File: src/rtl/cpu_mem_pkg.sv
// Shared types and constants for the CPU memory responder.
// Holds the load/run state encoding and the address range helper.
package cpu_mem_pkg;

    typedef enum logic [0:0] {
        ST_LOAD = 1'b0,
        ST_RUN  = 1'b1
    } state_t;

    localparam int WORD_W = 32;
    localparam logic [WORD_W-1:0] NOP_INST = 32'h0000_0000;

    // True when every byte-address bit above a word-addressed region of 2^aw words is zero
    function automatic logic addr_in_range(input logic [31:0] addr, input int unsigned aw);
        return ((addr >> (aw + 32'd2)) == 32'd0);
    endfunction

endpackage

File: src/rtl/cpu_mem_responder_word_ram.sv
// Single-port-write, asynchronous-read word memory; contents are never reset.
module word_ram
    import cpu_mem_pkg::*;
#(
    parameter int AW = 6
) (
    input  logic              clk,
    input  logic              we,
    input  logic [AW-1:0]     waddr,
    input  logic [WORD_W-1:0] wdata,
    input  logic [AW-1:0]     raddr,
    output logic [WORD_W-1:0] rdata
);

    logic [WORD_W-1:0] mem_r [0:(1<<AW)-1];

    // Synchronous write port
    always_ff @(posedge clk) begin
        if (we) begin
            mem_r[waddr] <= wdata;
        end
    end

    assign rdata = mem_r[raddr];

endmodule

File: src/rtl/cpu_mem_responder.sv
// Memory-side counterpart of the cpu core: streams a program into imem while the
// core is held in reset, then serves instruction fetches and data accesses.
module cpu_mem_responder
    import cpu_mem_pkg::*;
#(
    parameter int IADDR_W = 6,
    parameter int DADDR_W = 6
) (
    input  logic                clk,
    input  logic                clr,
    input  logic                load_valid,
    input  logic [WORD_W-1:0]   load_data,
    input  logic                load_last,
    output logic                load_ready,
    input  logic                load_restart,
    output logic                cpu_clrn,
    input  logic [31:0]         pc,
    output logic [WORD_W-1:0]   inst,
    input  logic [31:0]         alu_out,
    input  logic                wmem,
    input  logic [WORD_W-1:0]   data2mem,
    output logic [WORD_W-1:0]   datafmem,
    output logic [IADDR_W:0]    load_cnt,
    output logic                dmem_err
);

    localparam logic [IADDR_W-1:0] PTR_ONE  = {{(IADDR_W-1){1'b0}}, 1'b1};
    localparam logic [IADDR_W-1:0] PTR_LAST = {IADDR_W{1'b1}};
    localparam logic [IADDR_W:0]   CNT_ONE  = {{IADDR_W{1'b0}}, 1'b1};
    localparam logic [IADDR_W:0]   CNT_MAX  = {1'b1, {IADDR_W{1'b0}}};

    state_t              state_r;
    logic [IADDR_W-1:0]  wr_ptr_r;
    logic [IADDR_W:0]    load_cnt_r;
    logic                cpu_clrn_r;
    logic                load_ready_r;
    logic                dmem_err_r;

    logic                run_s;
    logic                accept_s;
    logic                last_word_s;
    logic                pc_ok_s;
    logic                d_ok_s;
    logic                dmem_we_s;
    logic                dmem_oob_s;
    logic [WORD_W-1:0]   imem_rdata_s;
    logic [WORD_W-1:0]   dmem_rdata_s;
    logic [WORD_W-1:0]   inst_s;
    logic [WORD_W-1:0]   datafmem_s;

    assign run_s       = (state_r == ST_RUN);
    assign accept_s    = load_valid & load_ready_r;
    assign last_word_s = load_last | (wr_ptr_r == PTR_LAST);
    assign pc_ok_s     = addr_in_range(pc, IADDR_W);
    assign d_ok_s      = addr_in_range(alu_out, DADDR_W);
    assign dmem_we_s   = run_s & wmem & d_ok_s;
    assign dmem_oob_s  = run_s & wmem & ~d_ok_s;

    word_ram #(.AW(IADDR_W)) u_imem (
        .clk   (clk),
        .we    (accept_s),
        .waddr (wr_ptr_r),
        .wdata (load_data),
        .raddr (pc[IADDR_W+1:2]),
        .rdata (imem_rdata_s)
    );

    word_ram #(.AW(DADDR_W)) u_dmem (
        .clk   (clk),
        .we    (dmem_we_s),
        .waddr (alu_out[DADDR_W+1:2]),
        .wdata (data2mem),
        .raddr (alu_out[DADDR_W+1:2]),
        .rdata (dmem_rdata_s)
    );

    // Fetch returns a NOP while loading or when the pc lies outside imem
    always_comb begin
        inst_s = NOP_INST;
        if (run_s && pc_ok_s) begin
            inst_s = imem_rdata_s;
        end else begin
            inst_s = NOP_INST;
        end
    end

    // Data reads of an out-of-range address return zero in either state
    always_comb begin
        datafmem_s = {WORD_W{1'b0}};
        if (d_ok_s) begin
            datafmem_s = dmem_rdata_s;
        end else begin
            datafmem_s = {WORD_W{1'b0}};
        end
    end

    // Load/run FSM with registered core reset, ready and error flag
    always_ff @(posedge clk or posedge clr) begin
        if (clr) begin
            state_r      <= ST_LOAD;
            wr_ptr_r     <= {IADDR_W{1'b0}};
            load_cnt_r   <= {(IADDR_W+1){1'b0}};
            cpu_clrn_r   <= 1'b0;
            load_ready_r <= 1'b1;
            dmem_err_r   <= 1'b0;
        end else begin
            case (state_r)
                ST_LOAD: begin
                    if (accept_s) begin
                        wr_ptr_r <= wr_ptr_r + PTR_ONE;
                        if (load_cnt_r != CNT_MAX) begin
                            load_cnt_r <= load_cnt_r + CNT_ONE;
                        end
                        if (last_word_s) begin
                            state_r      <= ST_RUN;
                            cpu_clrn_r   <= 1'b1;
                            load_ready_r <= 1'b0;
                        end
                    end
                end
                ST_RUN: begin
                    // Restart wins over a coincident out-of-range write
                    if (load_restart) begin
                        state_r      <= ST_LOAD;
                        wr_ptr_r     <= {IADDR_W{1'b0}};
                        load_cnt_r   <= {(IADDR_W+1){1'b0}};
                        cpu_clrn_r   <= 1'b0;
                        load_ready_r <= 1'b1;
                        dmem_err_r   <= 1'b0;
                    end else if (dmem_oob_s) begin
                        dmem_err_r <= 1'b1;
                    end
                end
                default: begin
                    state_r      <= ST_LOAD;
                    wr_ptr_r     <= {IADDR_W{1'b0}};
                    load_cnt_r   <= {(IADDR_W+1){1'b0}};
                    cpu_clrn_r   <= 1'b0;
                    load_ready_r <= 1'b1;
                    dmem_err_r   <= 1'b0;
                end
            endcase
        end
    end

    assign load_ready = load_ready_r;
    assign cpu_clrn   = cpu_clrn_r;
    assign load_cnt   = load_cnt_r;
    assign dmem_err   = dmem_err_r;
    assign inst       = inst_s;
    assign datafmem   = datafmem_s;

endmodule

File: config.mk
export PLATFORM = ihp-sg13g2
export DESIGN_NAME = cpu_mem_responder
export DESIGN_NICKNAME = d
export VERILOG_FILES = /design/src/rtl/cpu_mem_pkg.sv /design/src/rtl/cpu_mem_responder_word_ram.sv /design/src/rtl/cpu_mem_responder.sv
export SDC_FILE = /design/constraint.sdc
export NUM_CORES = 2
export LEC_CHECK = 0
export BUFFER_PORTS_ARGS = -buffer_cell sg13g2_buf_2
export CAP_MARGIN = 20
export CORE_MARGIN = 35
export CORE_UTILIZATION = 35
export DETAILED_ROUTE_END_ITERATION = 10
export PLACE_DENSITY = 0.51
export REMOVE_ABC_BUFFERS = 1
export SYNTH_ARGS = -nofsm -noshare
export SYNTH_HDL_FRONTEND = slang
export SYNTH_HIERARCHICAL = 1
export SYNTH_SLANG_ARGS = --single-unit
File: constraint.sdc
create_clock -name clk -period 3.5 [get_ports clk]
set_input_delay 0.175 -clock clk [delete_from_list [all_inputs] [get_ports clk]]
set_output_delay 0.175 -clock clk [all_outputs]
set_load 0.005 [all_outputs]
==> out/metrics.cfg <==
[die]
n_tap_cell = 0
die_w_mm = 1.07
boundaryPins = 208
core_area_um2 = 999000
die_h_mm = 1.07
start_util = 0.351
cell_row_count = 264
die_area_um2 = 1150000

[power_and_ir_drop]
seq_power_share = 0.571
power_frac_clock = 0.368
pwr_density_cell_nw_per_um2 = 296
power_leakage_nw = 39300
p_total_mw = 122
internal_power_contribution_mw = 103
vdd_drop_max_v = 0.00565
combPwrFrac = 0.061
total_switching_power_mw = 19.6
netSwitchingFraction = 0.160

[detailed_routing]
antenna_left = 0
post-route-drc-count = 0
wl_per_cell_um = 43.7
dr.first_iter.drc_count = 4362
total_length_of_routed_wires_mm = 770
vias_per_cell = 6.04
via_total_after_detailed_routing = 106000
drtPass1Iterations = 5

[synth]
synth_area_leaders = dfrbpq_1 (57%), mux2_1 (22%), mux4_1 (12%), buf_8 (2.8%), buf_4 (1.4%)
syn-instance-count = 11900
synthMuxAreaShare = 0.341
synth.avg_cell_area_um2 = 29.4
yosys.area_share.simple = 0.0142
synthesis.area_um2 = 351000
synthXorXnorAreaFrac = 0.000331
dominant_combinational_cell_family_by_area_after_synthesis = multiplexers
yosys.area.top_type_share = 0.574
yosysUniqueCellTypes = 35
yosysWarnings = 5
synth.yosys.seq_area_share = 0.574
synth_compound_area_frac = 0.0121
synth_area_leader_cell = dfrbpq_1
ys_seq_elements = 4113

[worst_setup_path]
worst_setup_path_start_kind = primary input
critical_path_arrival_ps = 2820
critPathCaptureType = primary output
critical_path_peak_fanout = 8
reg2reg_from = run_s
cpMostUsedCell = buf_2
setup.worst_path.class = in -> out
r2r_slack_ps = 780
crit_slowest_cell = a22oi_1
worst_setup_path_startpoint = alu_out[4]
cp_top_family = buffers and inverters
timing.critical_path.buf_inv = 6
cpPeakStageDelay_ps = 500
timing.critical_path.cells = buf_2, buf_8, buf_2, buf_1, mux4_1, mux4_1, a22oi_1, buf_1, nand2_1, and2_1, buf_2
worst_ep_required_ps = 3320

[global_routing]
number_of_antenna_violations_at_the_first_check_in_global_routing = 33
grt_pass1_vias = 119000
first_pass_grt_wire_length_mm = 1070
largest_net_degree_at_the_start_of_global_routing = 17
overall_routing_resource_usage = 0.0844
grt_total_ovfl = 0

[placed_design]
numPlacedInstances = 16800
io_buffers = 203
place.gp.congestion = 0.490
dp_slack_ps = 411
placed_cell_area_um2 = 379000
detailedPlacementHpwl_mm = 580

[timing]
max-slew-margin-rel = 0.622
fin_crit_sh = 0.854
rsz0062_at_grt = no
report.final.setup_viol = 0
final.setup.worst_slack_ps = 510
tightestPinTransition_ps = 947
finalHoldWorstSlack_ps = 248
timing.final.hold_violations = 0
min_period_ps = 2990
setup_total_negative_slack_ps = 0
clock.fmax_mhz = 334
finalClockSkew_ps = 38.8
slew_violations = 0
drv_fanout = 10

[cts]
tritoncts.num_buffers = 712
clk_pin_slew_ps = 20
gates_resized_cts_repair = 0
clock_path_buffers = 5
clock-root-buffer = buf_16
clk_latency_ps = 600
cts_tree = built
cts.repair_timing.setup_buffer_count = 0
cts.sink_count = 4113
htree_num_levels = 7

[run_status]
violations = max-fanout violations
outcome = complete, but fails checks

[cells_and_area]
nNetsFinal = 17700
post_layout_nonfiller_instances = 17600
share_of_final_layout_standard_cells_stronger_than_drive_strength_1 = 0.0806
post_route_standard_cell_area_excluding_fillers_um2 = 413000
final_core_utilization = 0.413
flow.area_growth_from_synthesis_pct = 17.6

[hold_path]
worst_hold_startpoint = load_data[19]
hold_class = in -> reg

[flow_run]
max_cap_viol_count = 0

==> synth_stat cells <==
library cell and n:
a21o_1 7, a21oi_1 93, a221oi_1 54, a22oi_1 128, and2_1 81, and3_1 1
and4_1 1, buf_1 527, buf_16 4, buf_2 164, buf_4 341, buf_8 416
dfrbpq_1 4113, inv_1 27, inv_2 2, mux2_1 4187, mux4_1 1144, nand2_1 80
nand2b_1 96, nand3_1 48, nand3b_1 4, nand4_1 11, nor2_1 141, nor2_2 15
nor2b_1 58, nor2b_2 4, nor3_1 7, nor4_1 11, nor4_2 4, o21ai_1 127
or2_1 14, or4_1 1, tiehi 2, xnor2_1 7, xor2_1 1
==> layer usage <==
metal,wire length (µm),GRT usage
Metal4,8060,0.00108
Metal3,362000,0.147
Metal5,101,0
Metal2,399000,0.194
==> final timing paths <==
check | to | depth (start not counted)
worst max-delay path | datafmem[10] | 11
worst min-delay path | u_imem/mem_r[8][19] | 3
worst max register to register | u_dmem/mem_r[26][20] | 10
worst min register to register | dmem_err | 2
max in group asynchronous | wr_ptr_r[0] | 4
min in group asynchronous | load_cnt[1] | 3
==> cells by family after synthesis <==
family / after synthesis
mux: 5331
flops: 4113
buf+inv: 1481
simple gates: 577
compound gates: 409
xor+xnor: 8
other cells: 2
==> registers in the layout, indices dropped and copies added (netlist names) <==
signal,flops
u_dmem/mem_r,2048
load_ready,1
cpu_clrn,1
load_cnt,7
wr_ptr_r,6
dmem_err,1
run_s,1
u_imem/mem_r,2048
==> layout make-up <==
type,instances,area [µm²]
fill,57000,586000
sequential,4113,201000
multi-input combinational,6325,129000
clock buffer,716,32500
tie,4096,29700
timing repair buffer,2321,19900
inverter,29,161
antenna,19,103
clock inverter,1,5.44
==> tightest hold or removal path: stages <==
cell,delay (ps)
dlygate4sd3_1,360
buf_2,120
mux2_1,120
==> timing repair <==
| item | 4_1_cts | 5_1_grt |
|---|---|---|
| endpoints found under the setup margin | 0 | 0 |
| hold endpoints to repair | 1366 | 4 |
| hold buffers | 90 | 2 |
==> power by group through the flow <==
stage	sequential [mW]	clock, mW	combinational [mW]
after floorplan	69.9	0	4.75
after global placement	70.3	0	7.41
after detailed placement	70.4	0	7.43
after CTS	69.8	45.5	7.56
after global routing	70.0	47.3	8.19
final	69.8	45.0	7.51
==> cells in the final DEF (no fill, tap or decap), types with 7 or more instances in the layout <==
cell / instances
a21o_1: 7
a21oi_1: 93
a221oi_1: 54
a22oi_1: 128
and2_1: 81
antennanp: 19
buf_1: 1552
buf_16: 717
buf_2: 562
buf_4: 81
buf_8: 33
dfrbpq_1: 4113
dlygate4sd3_1: 92
inv_1: 28
mux2_1: 4187
mux4_1: 1144
nand2_1: 80
nand2b_1: 96
nand3_1: 48
nand4_1: 11
nor2_1: 141
nor2_2: 15
nor2b_1: 58
nor3_1: 7
nor4_1: 11
o21ai_1: 127
or2_1: 14
tiehi: 4096
xnor2_1: 7
(Power assumes the default switching activity.)
